**src/rtl/q2_cycle_pkg.sv**
```systemverilog
// Shared machine-state encoding, phase constants and boundary helper for the q2 cycle sequencer.
package q2_cycle_pkg;

    localparam int STATE_W = 3;

    typedef enum logic [STATE_W-1:0] {
        HALT  = 3'd0,
        FETCH = 3'd1,
        DEFER = 3'd2,
        EXEC  = 3'd3,
        STORE = 3'd4
    } state_t;

    localparam logic PH_ADDR = 1'b0;
    localparam logic PH_DATA = 1'b1;

    // Next state at an instruction boundary: a single-stepped instruction always stops.
    function automatic state_t boundary_next(input logic halt_req,
                                             input logic run,
                                             input logic step_mode);
        return (halt_req || !run || step_mode) ? HALT : FETCH;
    endfunction

endpackage

```
**src/rtl/q2_cycle_seq_if.sv**
```systemverilog
// Control/status bundle between the CPU datapath and the q2 cycle sequencer.
interface q2_cycle_seq_if;
    import q2_cycle_pkg::*;

    logic               run;
    logic               step;
    logic               mem_ready;
    logic               indirect;
    logic               needs_store;
    logic               halt_insn;
    logic               cdiv;
    logic               ncdiv;
    logic [STATE_W-1:0] state;
    logic               ir_load;
    logic               pc_inc;
    logic               running;
    logic               fault;

    modport master (
        output run, step, mem_ready, indirect, needs_store, halt_insn,
        input  cdiv, ncdiv, state, ir_load, pc_inc, running, fault
    );

    modport slave (
        input  run, step, mem_ready, indirect, needs_store, halt_insn,
        output cdiv, ncdiv, state, ir_load, pc_inc, running, fault
    );

endinterface

```
**src/rtl/q2_wait_timer.sv**
```systemverilog
// Counts consecutive phase-1 wait clocks; o_timeout flags the clock on which the count would reach MAX_WAIT.
module q2_wait_timer #(
    parameter int WAIT_W   = 4,
    parameter int MAX_WAIT = 7
) (
    input  logic clk,
    input  logic nreset,
    input  logic i_clear,
    input  logic i_inc,
    output logic o_timeout
);

    localparam logic [WAIT_W-1:0] LIMIT = WAIT_W'(MAX_WAIT - 1);

    logic [WAIT_W-1:0] r_count;

    always_ff @(posedge clk) begin
        if (!nreset) begin
            r_count <= '0;
        end else if (i_clear) begin
            r_count <= '0;
        end else if (i_inc) begin
            r_count <= r_count + 1'b1;
        end
    end

    assign o_timeout = i_inc && (r_count == LIMIT);

endmodule

```
**src/rtl/q2_cycle_seq.sv**
```systemverilog
// Machine-cycle sequencer: FETCH/DEFER/EXEC/STORE, two clk phases per state, wait states and timeout.
// Optional single-step from HALT is enabled by defining Q2_CYCLE_SEQ_STEP_EN.
module q2_cycle_seq
    import q2_cycle_pkg::*;
#(
    parameter int MAX_WAIT = 7,
    parameter int WAIT_W   = 4
) (
    input  logic           clk,
    input  logic           nreset,
    q2_cycle_seq_if.slave  bus
);

    state_t r_state;
    logic   r_cdiv;
    logic   r_fault;
    logic   r_halt_pend;
    logic   r_step_mode;

    state_t w_next_state;
    logic   w_next_cdiv;
    logic   w_next_fault;
    logic   w_next_halt_pend;
    logic   w_next_step_mode;
    logic   w_active;
    logic   w_wait;
    logic   w_timeout;

    assign w_active = (r_state == FETCH) || (r_state == DEFER) ||
                      (r_state == EXEC)  || (r_state == STORE);
    assign w_wait   = w_active && (r_cdiv == PH_DATA) && !bus.mem_ready;

    q2_wait_timer #(
        .WAIT_W   (WAIT_W),
        .MAX_WAIT (MAX_WAIT)
    ) u_wait_timer (
        .clk       (clk),
        .nreset    (nreset),
        .i_clear   (!w_wait || w_timeout),
        .i_inc     (w_wait),
        .o_timeout (w_timeout)
    );

    always_ff @(posedge clk) begin
        if (!nreset) begin
            r_state     <= HALT;
            r_cdiv      <= PH_ADDR;
            r_fault     <= 1'b0;
            r_halt_pend <= 1'b0;
            r_step_mode <= 1'b0;
        end else begin
            r_state     <= w_next_state;
            r_cdiv      <= w_next_cdiv;
            r_fault     <= w_next_fault;
            r_halt_pend <= w_next_halt_pend;
            r_step_mode <= w_next_step_mode;
        end
    end

    always_comb begin
        w_next_state     = r_state;
        w_next_cdiv      = r_cdiv;
        w_next_fault     = r_fault;
        w_next_halt_pend = r_halt_pend;
        w_next_step_mode = r_step_mode;

        case (r_state)
            HALT: begin
                w_next_cdiv      = PH_ADDR;
                w_next_step_mode = 1'b0;
                if (!r_fault) begin
                    if (bus.run) begin
                        w_next_state = FETCH;
                    end
`ifdef Q2_CYCLE_SEQ_STEP_EN
                    else if (bus.step) begin
                        w_next_state     = FETCH;
                        w_next_step_mode = 1'b1;
                    end
`endif
                end
            end

            FETCH, DEFER, EXEC, STORE: begin
                if (r_cdiv == PH_ADDR) begin
                    w_next_cdiv = PH_DATA;
                end else if (bus.mem_ready) begin
                    w_next_cdiv = PH_ADDR;
                    case (r_state)
                        FETCH: w_next_state = bus.indirect ? DEFER : EXEC;
                        DEFER: w_next_state = EXEC;
                        EXEC: begin
                            w_next_halt_pend = bus.halt_insn;
                            if (bus.needs_store) begin
                                w_next_state = STORE;
                            end else begin
                                w_next_state = boundary_next(bus.halt_insn, bus.run, r_step_mode);
                            end
                        end
                        default: w_next_state = boundary_next(r_halt_pend, bus.run, r_step_mode);
                    endcase
                end else if (w_timeout) begin
                    w_next_fault = 1'b1;
                    w_next_state = HALT;
                    w_next_cdiv  = PH_ADDR;
                end
            end

            // Encodings 5-7 can only come from an upset; park safely and flag it.
            default: begin
                w_next_state = HALT;
                w_next_cdiv  = PH_ADDR;
                w_next_fault = 1'b1;
            end
        endcase
    end

    assign bus.cdiv    = r_cdiv;
    assign bus.ncdiv   = ~r_cdiv;
    assign bus.state   = r_state;
    assign bus.running = (r_state != HALT);
    assign bus.fault   = r_fault;
    assign bus.ir_load = nreset && (r_state == FETCH) && (r_cdiv == PH_DATA) && bus.mem_ready;
    assign bus.pc_inc  = bus.ir_load;

endmodule

```
**src/flat_wrapper.sv**
```systemverilog
// flat-port wrapper written by rule: the top's interface ports become plain ports
module q2_cycle_seq_flat import q2_cycle_pkg::*;
#(
    parameter int MAX_WAIT = 7,
    parameter int WAIT_W   = 4
)
  (clk, nreset, bus_run, bus_step, bus_mem_ready, bus_indirect, bus_needs_store, bus_halt_insn, bus_cdiv, bus_ncdiv, bus_state, bus_ir_load, bus_pc_inc, bus_running, bus_fault);
  q2_cycle_seq_if bus_i ();
  input  logic clk;
  input  logic nreset;
  input wire logic [$bits(bus_i.run)-1:0] bus_run;
  input wire logic [$bits(bus_i.step)-1:0] bus_step;
  input wire logic [$bits(bus_i.mem_ready)-1:0] bus_mem_ready;
  input wire logic [$bits(bus_i.indirect)-1:0] bus_indirect;
  input wire logic [$bits(bus_i.needs_store)-1:0] bus_needs_store;
  input wire logic [$bits(bus_i.halt_insn)-1:0] bus_halt_insn;
  output wire logic [$bits(bus_i.cdiv)-1:0] bus_cdiv;
  output wire logic [$bits(bus_i.ncdiv)-1:0] bus_ncdiv;
  output wire logic [$bits(bus_i.state)-1:0] bus_state;
  output wire logic [$bits(bus_i.ir_load)-1:0] bus_ir_load;
  output wire logic [$bits(bus_i.pc_inc)-1:0] bus_pc_inc;
  output wire logic [$bits(bus_i.running)-1:0] bus_running;
  output wire logic [$bits(bus_i.fault)-1:0] bus_fault;
  assign bus_i.run = bus_run;
  assign bus_i.step = bus_step;
  assign bus_i.mem_ready = bus_mem_ready;
  assign bus_i.indirect = bus_indirect;
  assign bus_i.needs_store = bus_needs_store;
  assign bus_i.halt_insn = bus_halt_insn;
  assign bus_cdiv = bus_i.cdiv;
  assign bus_ncdiv = bus_i.ncdiv;
  assign bus_state = bus_i.state;
  assign bus_ir_load = bus_i.ir_load;
  assign bus_pc_inc = bus_i.pc_inc;
  assign bus_running = bus_i.running;
  assign bus_fault = bus_i.fault;
  q2_cycle_seq #(.MAX_WAIT(MAX_WAIT), .WAIT_W(WAIT_W)) u_core (.clk(clk), .nreset(nreset), .bus(bus_i));
endmodule
```
**config.mk**
```make
export PLATFORM = asap7
export DESIGN_NAME = q2_cycle_seq_flat
export DESIGN_NICKNAME = d
export VERILOG_FILES = /design/src/rtl/q2_cycle_pkg.sv /design/src/rtl/q2_cycle_seq_if.sv /design/src/rtl/q2_wait_timer.sv /design/src/rtl/q2_cycle_seq.sv /design/src/flat_wrapper.sv
export SDC_FILE = /design/constraint.sdc
export NUM_CORES = 1
export LEC_CHECK = 0
export ABC_AREA = 0
export BUFFER_PORTS_ARGS = -buffer_cell BUFx2_ASAP7_75t_R
export CELL_PAD_IN_SITES_DETAIL_PLACEMENT = 2
export CELL_PAD_IN_SITES_GLOBAL_PLACEMENT = 2
export CORE_MARGIN = 3
export CORE_UTILIZATION = 30
export CORNER = WC
export DETAILED_ROUTE_END_ITERATION = 10
export GPL_TIMING_DRIVEN = 0
export PLACE_DENSITY_LB_ADDON = 0.1
export SYNTH_ARGS = -nofsm -noshare
export SYNTH_HDL_FRONTEND = slang
export SYNTH_HIERARCHICAL = 1
export SYNTH_MINIMUM_KEEP_SIZE = 0
export SYNTH_SLANG_ARGS = --single-unit
```
**constraint.sdc**
```tcl
# times in ps, capacitances in fF
create_clock -name clk -period 467 [get_ports clk]
set_input_delay 46.7 -clock clk [delete_from_list [all_inputs] [get_ports clk]]
set_output_delay 46.7 -clock clk [all_outputs]
set_load 1 [all_outputs]
```
==> qor.csv, run 1 <==
stage;metric;value;unit
run_status;status;finished, final reports clean;
critical_path;crit path capture type;flip-flop;
cells_and_area;Core Util, Final;42.5;%
floorplan;Die H;11.6;um
drt;M2 wire length;106;um
synth;sequential area share after synthesis;30.5;%
clocking;TritonCTS Sinks;10;
power;Final Power;49.6;uW
synth;main flop type after synthesis;DFFHQNx1;
floorplan;Initial Util;31.5;%
drt;drt pass-1 iters;2;
global_routing;largest net degree at the start of global routing;8;
sta;actual slew at the worst max-slew pin;94.5;ps
placement;port bufs;15;
global_routing;overall global routing resource usage;2.15;%
critical_path;Reg2Reg Setup Slack;9;ps
critical_path;Worst EP arrival;521;ps
clocking;worst skew pair latency;60;ps
placement;Placed Cells incl. Taps;133;
cells_and_area;Final nets;113;
sta;Final Critical Period;458;ps
power;Worst IR Drop VDD;0.00186;V
sta;hold slack final;24.0;ps
drt;WL M3;98;um
global_routing;grt total ovfl;0;
power;Leak;166;nW
clocking;CTS resizes;0;
power;PD cells;3850;nW/um^2
synth;Post-Syn Instances;78;
placement;area post-placement;12.0;sq um
synth;synth top area cells;DFFHQNx1 30%, INVx1 6.4%, OA211x2 6.1%;
flow_run;max-cap viol count;0;
sta;worst setup margin;9.23;ps
drt;initial DRC count;11;
critical_path;Worst EP required;531;ps
sta;unrepaired setup endpoints after global routing;false;
sta;Setup TNS Final;0;ps
cells_and_area;P&R area growth vs syn;34.6;%
synth;yosys warns;34;
sta;clk_skew;4.55;ps
critical_path;Setup Crit Path Kind;flip-flop to flip-flop;
synth;Commonest cells post-synth;14 x INVx1, 10 x DFFHQNx1, 5 x OA211x2, 5 x OR3x1;
floorplan;area of the core;30.3;sq um
floorplan;# IOs;17;
floorplan;FP Rows;20;
synth;Async SR Flop Fraction;0;%
placement;HPWL Detailed;190;um
clocking;root buffer cell;BUFx2;
synth;syn_area_per_cell;0.123;sq um
synth;mapped cell area;9.56;sq um
drt;DR WL M4;19;um
drt;Antenna Nets Post-Route;0;
synth;Synth cell types;29;
global_routing;vias in the first global route;773;
cells_and_area;Non-Filler Instances;144;
placement;GPL Wtd Cong;0.462;
drt;total detailed-routing wirelength;241;um
clocking;clock-pin slew on the worst setup and hold paths;35;ps
sta;Final Max Slew Viols;0;
placement;dpl ws;-67.1;ps
cells_and_area;fin area;12.9;sq um
sta;Setup violations, final;0;
sta;slew margin rel.;70.5;%
sta;Fin. Hold Viols;0;
clocking;Clock Tree Buf Depth;2;
drt;vias after detailed routing;744;
critical_path;Worst setup SP type;flip-flop;
critical_path;crit-path max FO;7;
drt;drt wl/cell;1.67;um
clocking;hold_buf cts;0;
cells_and_area;layout cell share with drive strength beyond 1;54.8;%
synth;cell accounting for the most synthesized area;DFFHQNx1;
synth;Syn Nets;86;
clocking;H-Tree Depth;1;
clocking;CTS tree;built;
floorplan;die area;136;sq um
cells_and_area;Ant. Diodes;0;
clocking;CTS Buf Count;3;
floorplan;Die Wd;11.6;um
sta;fmax;2.18;GHz
sta;Period Utilization, post-route;98.0;%
synth;most numerous cell in the Yosys netlist;INVx1;
global_routing;first-pass GRT wire length;366;um
min_path;worst hold path type;primary input to flip-flop;
synth;share of the synthesized area in the top cell type;30.5;%
synth;flops & latches, synth;10;
drt;Vias/cell;5.17;
drt;drt drc;0;
## power by group
part,switching [mW],total [mW],internal (mW)
Combinational,0.00604,0.0126,0.00640
Sequential,0.000439,0.0212,0.0207
Clock,0.00761,0.0158,0.00815
## state kept, by name (all words and copies together) (netlist names)
name and flops:
u_core/u_wait_timer/r_count 4, u_core/bus.state 3, u_core/bus.cdiv 1, u_core/r_halt_pend 1, u_core/bus.fault 1
## critical path: stages, from the launching register on
cell and delay (ps):
DFFHQNx1 85, BUFx6f 38, NAND2x2 28, XNOR2x1 43, OR3x1 38, INVx2 16
AND5x2 36, OA21x2 48, OR3x1 45, OA211x2 55, BUFx6f 27
## worst paths after layout
kind	from	endpoint	cells past startpoint
setup reg to reg	u_core/bus.state[0]	u_core/bus.state[0]	10
setup / recovery	u_core/bus.state[0]	u_core/bus.state[0]	10
hold / removal	nreset	u_core/bus.fault	2
hold reg to reg	u_core/bus.fault	u_core/bus.fault	2
## cells by family after synthesis
group                    after synthesis  share of synthesized area (%)
buffers and inverters                 20                           12.5
adder cells (fa/ha/maj)                1                           1.37
AO/OA/AOI/OAI                         18                           24.2
XOR/XNOR                               1                           1.83
AND/OR/NAND/NOR                       28                           29.6
flip-flops                            10                           30.5
## area by class of cell
| class | count | area [sq um] |
|---|---|---|
| buffer | 4 | 0.437 |
| clock buffer | 4 | 0.335 |
| fill | 213 | 17.5 |
| inverter | 16 | 0.787 |
| multi-input combinational | 48 | 5.63 |
| sequential | 10 | 2.92 |
| tap | 40 | 1.17 |
| timing repair buffer | 22 | 1.60 |
## cells in the final DEF (no fill, tap or decap), types with 2 or more instances in the layout
cell / instances
BUFx2: 27
INVx1: 12
DFFHQNx1: 10
OR3x1: 5
OA211x2: 5
OA21x2: 4
AND3x1: 4
NAND2x1: 3
OR4x2: 3
AND2x2: 3
BUFx6f: 2
INVx3: 2
NOR2x1: 2
INVx2: 2
OAI21x1: 2
AO21x1: 2
AO31x2: 2
## per-layer routing
layer | global-route usage, % | up-vias | part of all wire (%)
M4 | 1.20 | 9 | 7.9
M3 | 3.39 | 27 | 41
M1 | - | 319 | -
M7 | 0 | - | 0
M5 | 1.30 | 0 | 7.1
M6 | 0 | 0 | 0
M2 | 4.79 | 389 | 44
## repair_timing
action,4_1_cts,5_1_grt
endpoints found under the setup margin,8,1
pin swaps,1,3
setup buffers,4,3
Power figures use the tool's default switching activity.
==> inputs of run 2 (changes only) <==
--- a/config.mk
+++ b/config.mk
@@ -12,9 +12,11 @@
 export CORE_MARGIN = 3
 export CORE_UTILIZATION = 30
 export CORNER = WC
+export CTS_BUF_LIST = BUFx16f_ASAP7_75t_R
 export DETAILED_ROUTE_END_ITERATION = 10
 export GPL_TIMING_DRIVEN = 0
 export PLACE_DENSITY_LB_ADDON = 0.1
+export SETUP_SLACK_MARGIN = 15.0
 export SYNTH_ARGS = -nofsm -noshare
 export SYNTH_HDL_FRONTEND = slang
 export SYNTH_HIERARCHICAL = 1
==> run 2 against run 1 <==
Core utilization up 3.7 points. Critical path depth unchanged. Global-route usage up 0.31 points. Clock power rose to 2.9 times the previous value. First-iteration DRC count up 27%. Die area unchanged. Sequential cell count unchanged. Sequential share of layout area down 1.7 points. Cell count up 3.5%. Setup slack better by 17 ps. Critical path type unchanged. Critical endpoint unchanged. Highest routed layer unchanged.
==> qor.csv, run 2 (synthesis results as in run 1) <==
stage;metric;value;unit
power;Leak;192;nW
drt;M2 wire length;108;um
min_path;worst hold path type;primary input to flip-flop;
cells_and_area;Final nets;118;
cells_and_area;Core Util, Final;46.2;%
placement;HPWL Detailed;202;um
sta;clk_skew;1.43;ps
clocking;hold_buf cts;0;
drt;DR WL M4;25;um
clocking;H-Tree Depth;1;
clocking;clock-pin slew on the worst setup and hold paths;12;ps
drt;vias after detailed routing;787;
min_path;WHS Path Cells;2;
clocking;root buffer cell;BUFx16f;
run_status;status;finished, final reports clean;
global_routing;grt total ovfl;0;
cells_and_area;Ant. Diodes;0;
power;Final Power;81.4;uW
placement;port bufs;15;
floorplan;# IOs;17;
power;Clock Power Share;56.7;%
global_routing;overall global routing resource usage;2.46;%
drt;Antenna Nets Post-Route;0;
floorplan;area of the core;30.3;sq um
power;NetSw;17.9;uW
cells_and_area;Non-Filler Instances;149;
sta;Final Max Slew Viols;0;
drt;drt pass-1 iters;2;
critical_path;Worst EP required;512;ps
clocking;Clock Tree Buf Depth;2;
sta;Fin. Hold Viols;0;
min_path;WHS Endpoint;u_core/bus.fault;
floorplan;die area;136;sq um
global_routing;largest net degree at the start of global routing;8;
drt;drt drc;0;
flow_run;max-cap viol count;0;
critical_path;R2R Path End;u_core/bus.state[0];
global_routing;vias in the first global route;829;
sta;Setup TNS Final;0;ps
cells_and_area;P&R area growth vs syn;46.3;%
critical_path;crit path capture type;flip-flop;
cells_and_area;area of the multi-input gates;5.69;sq um
drt;initial DRC count;14;
critical_path;Setup Crit Path Kind;flip-flop to flip-flop;
sta;worst setup margin;26.7;ps
cells_and_area;Register Area;2.93;sq um
sta;fmax;2.27;GHz
floorplan;FP Rows;20;
power;Net Sw Frac;22.0;%
cells_and_area;fill count;209;
power;internal power;63.3;uW
floorplan;Initial Util;31.5;%
cells_and_area;layout cell share with drive strength beyond 1;57.8;%
sta;slew margin rel.;70.3;%
clocking;CTS Buf Count;3;
critical_path;Worst EP arrival;485;ps
sta;Period Utilization, post-route;94.3;%
placement;dpl ws;-69.8;ps
critical_path;Worst setup SP type;flip-flop;
drt;total detailed-routing wirelength;270;um
power;Flop pwr share;26.5;%
placement;area post-placement;12.1;sq um
clocking;TritonCTS Sinks;10;
critical_path;R2R depth;10;
sta;unrepaired setup endpoints after global routing;false;
clocking;CTS tree;built;
sta;actual slew at the worst max-slew pin;94.9;ps
cells_and_area;most common cell after layout, fill and taps aside;BUFx2;
global_routing;first-pass GRT wire length;416;um
critical_path;Reg2Reg Setup Slack;27;ps
sta;hold slack final;45.0;ps
sta;Setup violations, final;0;
drt;WL M3;117;um
clocking;worst skew pair latency;49;ps
power;PD cells;5820;nW/um^2
critical_path;Reg2Reg Launch Point;u_core/bus.state[0];
cells_and_area;max reg flops;4;
floorplan;Die Wd;11.6;um
cells_and_area;register with the most flip-flops;u_core/u_wait_timer/r_count;
cells_and_area;commonest non-fill, non-tap cells in the layout;29 x BUFx2, 12 x INVx1, 9 x DFFHQNx1;
placement;Placed Cells incl. Taps;133;
drt;drt wl/cell;1.81;um
power;power share of the combinational group;16.8;%
drt;Vias/cell;5.28;
min_path;hold_sp;nreset;
sta;Final Critical Period;440;ps
critical_path;crit-path max FO;5;
floorplan;Die H;11.6;um
power;Worst IR Drop VDD;0.00360;V
cells_and_area;fin area;14.0;sq um
placement;GPL Wtd Cong;0.462;
[run 2: worst max-delay path: stages, from the launching register on]
cell and delay, ps:
DFFHQNx1 77, BUFx6f 36, NAND2x2 18, XNOR2x1 38
OR3x1 37, INVx2 17, AND5x2 37, OA21x2 48
OR3x1 44, OA211x2 55, BUFx6f 27
[run 2: metal layers]
metal | share of wire [%] | GRT usage (%)
M7 | 0 | 0
M6 | 0 | 0
M5 | 7.0 | 1.45
M4 | 9.3 | 1.49
M3 | 43 | 4.16
M2 | 40 | 5.07
[run 2: worst max path at each step]
stage                   startpoint             endpoint  slack, ps
6_report       u_core/bus.state[0]  u_core/bus.state[0]         27
5_1_grt        u_core/bus.state[1]  u_core/bus.state[0]         12
4_1_cts        u_core/bus.state[0]  u_core/bus.state[0]         20
3_5_place_dp   u_core/bus.state[1]  u_core/bus.state[0]        -70
3_3_place_gp   u_core/bus.state[1]  u_core/bus.state[0]        -69
2_1_floorplan  u_core/bus.state[1]  u_core/bus.state[0]        -35
[run 2: area by class of cell]
type	count	share of cell area, %
clock buffers	3	6.88
inverters	16	5.63
plain buffers	4	3.13
clock inverters	1	0.417
multi-input cells	48	40.6
repair buffers	27	14.1
flip-flops and latches	10	20.9
well taps	40	8.33
[run 2: what timing repair did]
action / 4_1_cts / 5_1_grt
endpoints found under the setup margin: 9 / 1
setup buffers: 6 / 6
resized for setup: 1 / 0
pin swaps: 3 / 2
[run 2: power groups by stage]
stage | Combinational, mW | Sequential (mW) | Clock, mW
final | 0.0137 | 0.0216 | 0.0461
after global routing | 0.0145 | 0.0216 | 0.0471
after CTS | 0.0126 | 0.0216 | 0.0461
after detailed placement | 0.0118 | 0.0220 | 0
after global placement | 0.0117 | 0.0221 | 0
after floorplan | 0.00860 | 0.0220 | 0
==> inputs of run 3 (changes only) <==
--- a/config.mk
+++ b/config.mk
@@ -13,6 +13,7 @@
 export CORE_UTILIZATION = 30
 export CORNER = WC
 export CTS_BUF_LIST = BUFx16f_ASAP7_75t_R
+export CTS_CLUSTER_DIAMETER = 5
 export DETAILED_ROUTE_END_ITERATION = 10
 export GPL_TIMING_DRIVEN = 0
 export PLACE_DENSITY_LB_ADDON = 0.1
==> constraint.sdc (replaced) <==
# times in ps, capacitances in fF
create_clock -name clk -period 550 [get_ports clk]
set_input_delay 55 -clock clk [delete_from_list [all_inputs] [get_ports clk]]
set_output_delay 55 -clock clk [all_outputs]
set_load 1 [all_outputs]
==> run 3 against run 2 <==
Core utilization fell by 3.3 points. Setup slack gained 6.1 ps. Worst hold slack improved by 6.7 ps. Clock power fell by 16%. Design area decreased by 7.1%. Via count decreased by 6.1%. Cell count fell by 6.7%. Global-route usage is 0.21 points lower. Clock skew hardly changed. First-iteration DRC count up 14%. Total power decreased by 18%. Sequential cell count unchanged.
==> qor.csv, run 3 (synthesis results as in run 1) <==
stage;metric;value;unit
run_status;status;finished, final reports clean;
cells_and_area;Ant. Diodes;0;
clocking;worst skew pair latency;48;ps
cells_and_area;Final nets;108;
floorplan;area of the core;30.3;sq um
cells_and_area;commonest non-fill, non-tap cells in the layout;19 x BUFx2, 13 x INVx1, 10 x DFFHQNx1;
global_routing;vias in the first global route;774;
power;NetSw;14.1;uW
power;Leak;173;nW
critical_path;critical-path cell list;BUFx6f, NAND2x2, XNOR2x1, OR3x1, INVx2, AND5x1, OA21x2, OR3x1, OA211x2, BUFx6f;
clocking;CTS Buf Count;3;
clocking;clock-pin slew on the worst setup and hold paths;12;ps
drt;drt wl/cell;1.73;um
drt;drt drc;0;
global_routing;largest net degree at the start of global routing;8;
clocking;H-Tree Depth;1;
power;Clock Power Share;57.8;%
power;internal power;52.4;uW
drt;vias after detailed routing;739;
flow_run;max-cap viol count;0;
floorplan;die area;136;sq um
sta;Setup violations, final;0;
power;Net Sw Frac;21.1;%
critical_path;crit path capture type;flip-flop;
power;power share of the combinational group;14.7;%
global_routing;grt total ovfl;0;
critical_path;Worst EP arrival;550;ps
sta;unrepaired setup endpoints after global routing;false;
sta;Final Critical Period;517;ps
power;PD cells;5130;nW/um^2
global_routing;first-pass GRT wire length;380;um
power;Final Power;66.7;uW
cells_and_area;P&R area growth vs syn;36.0;%
clocking;hold_buf cts;0;
sta;Final Max Slew Viols;0;
sta;slew margin rel.;72.2;%
critical_path;Setup Crit Path Kind;flip-flop to flip-flop;
power;Worst IR Drop VDD;0.00267;V
drt;Vias/cell;5.32;
sta;actual slew at the worst max-slew pin;89.1;ps
cells_and_area;layout cell share with drive strength beyond 1;50.5;%
placement;HPWL Detailed;203;um
clocking;root buffer cell;BUFx16f;
critical_path;crit-path max FO;7;
sta;Period Utilization, post-route;94.0;%
floorplan;# IOs;17;
clocking;Clock Tree Buf Depth;2;
floorplan;Die H;11.6;um
min_path;worst hold path type;primary input to flip-flop;
floorplan;FP Rows;20;
drt;total detailed-routing wirelength;241;um
sta;fmax;1.93;GHz
critical_path;CP max stage cell;DFFHQNx1;
critical_path;Worst setup SP type;flip-flop;
power;Flop pwr share;27.5;%
sta;clk_skew;1.44;ps
clocking;TritonCTS Sinks;10;
drt;Antenna Nets Post-Route;0;
clocking;CTS tree;built;
sta;Fin. Hold Viols;0;
cells_and_area;most common cell after layout, fill and taps aside;BUFx2;
critical_path;Worst EP required;583;ps
global_routing;overall global routing resource usage;2.25;%
cells_and_area;register with the most flip-flops;u_core/u_wait_timer/r_count;
placement;GPL Wtd Cong;0.469;
floorplan;Initial Util;31.5;%
cells_and_area;Core Util, Final;42.9;%
critical_path;max incr delay on CP;76;ps
drt;drt pass-1 iters;2;
cells_and_area;max reg flops;4;
placement;port bufs;15;
floorplan;Die Wd;11.6;um
drt;initial DRC count;16;
==> run 3: cell count changes in the layout (fill, tap and decap cells not counted) <==
cell,change
AND5x2,-1
AND2x2,+1
BUFx2,-10
AND5x1,+1
INVx1,+1
DFFHQNx2,-1
AND2x4,-1
INVx2,-1
DFFHQNx1,+1
==> run 3: timing repair <==
item | 4_1_cts | 5_1_grt
resized for setup | 1 | 0
setup buffers | 2 | 0
endpoints found under the setup margin | 1 | 0
endpoints found under the hold margin | 0 | 0
==> run 3: critical path, delay by kind of cell (launching register included) <==
family          cells  cell delay [ps]
buf+inv             3               91
simple gates        4              182
xor+xnor            1               55
flops               1               76
compound gates      2               93
==> run 3: layer usage <==
layer	GRT usage [%]	routed length, um	up-vias
M7	0	0	-
M6	0	0	0
M5	0.914	8	0
M4	2.05	33	7
M3	3.39	94	22
M2	4.90	104	401
M1	-	-	309
==> run 3: worst paths after layout <==
kind / start / end / slack [ps] / cells past startpoint
setup / recovery: u_core/bus.state[0] / u_core/bus.state[0] / 33 / 10
hold / removal: nreset / u_core/bus.fault / 52 / 2
setup reg to reg: u_core/bus.state[0] / u_core/bus.state[0] / 33 / 10
hold reg to reg: u_core/bus.fault / u_core/bus.fault / 108 / 2
==> run 3: final cells by class <==
class / instances / area (sq um)
buffer: 4 / 0.437
inverter: 16 / 0.773
sequential: 10 / 2.92
clock buffer: 3 / 0.962
clock inverter: 1 / 0.0583
fill: 207 / 17.3
multi-input combinational: 48 / 5.45
timing repair buffer: 17 / 1.24
tap: 40 / 1.17
==> run 3: power by group through the flow <==
stage	Combinational, mW	Clock [mW]	Sequential, mW
2_1_floorplan	0.00721	0	0.0187
6_report	0.00982	0.0385	0.0183
3_3_place_gp	0.00987	0	0.0187
3_5_place_dp	0.00992	0	0.0187
4_1_cts	0.0100	0.0391	0.0183
5_1_grt	0.0105	0.0398	0.0183
==> run 3: stage by stage <==
stage	cells	cell area (sq um)	TNS [ps]	setup slack, ps	hold slack (ps)
6_report	139	13.0	0	32.8	51.7
5_1_grt	139	13.0	0	15.0	54.0
4_1_cts	139	13.0	0	30.6	52.1
3_5_place_dp	133	11.8	-17.8	-17.8	105
3_3_place_gp	133	11.8	-18.3	-18.3	103
2_1_floorplan	78	9.56	0	19.5	60.0
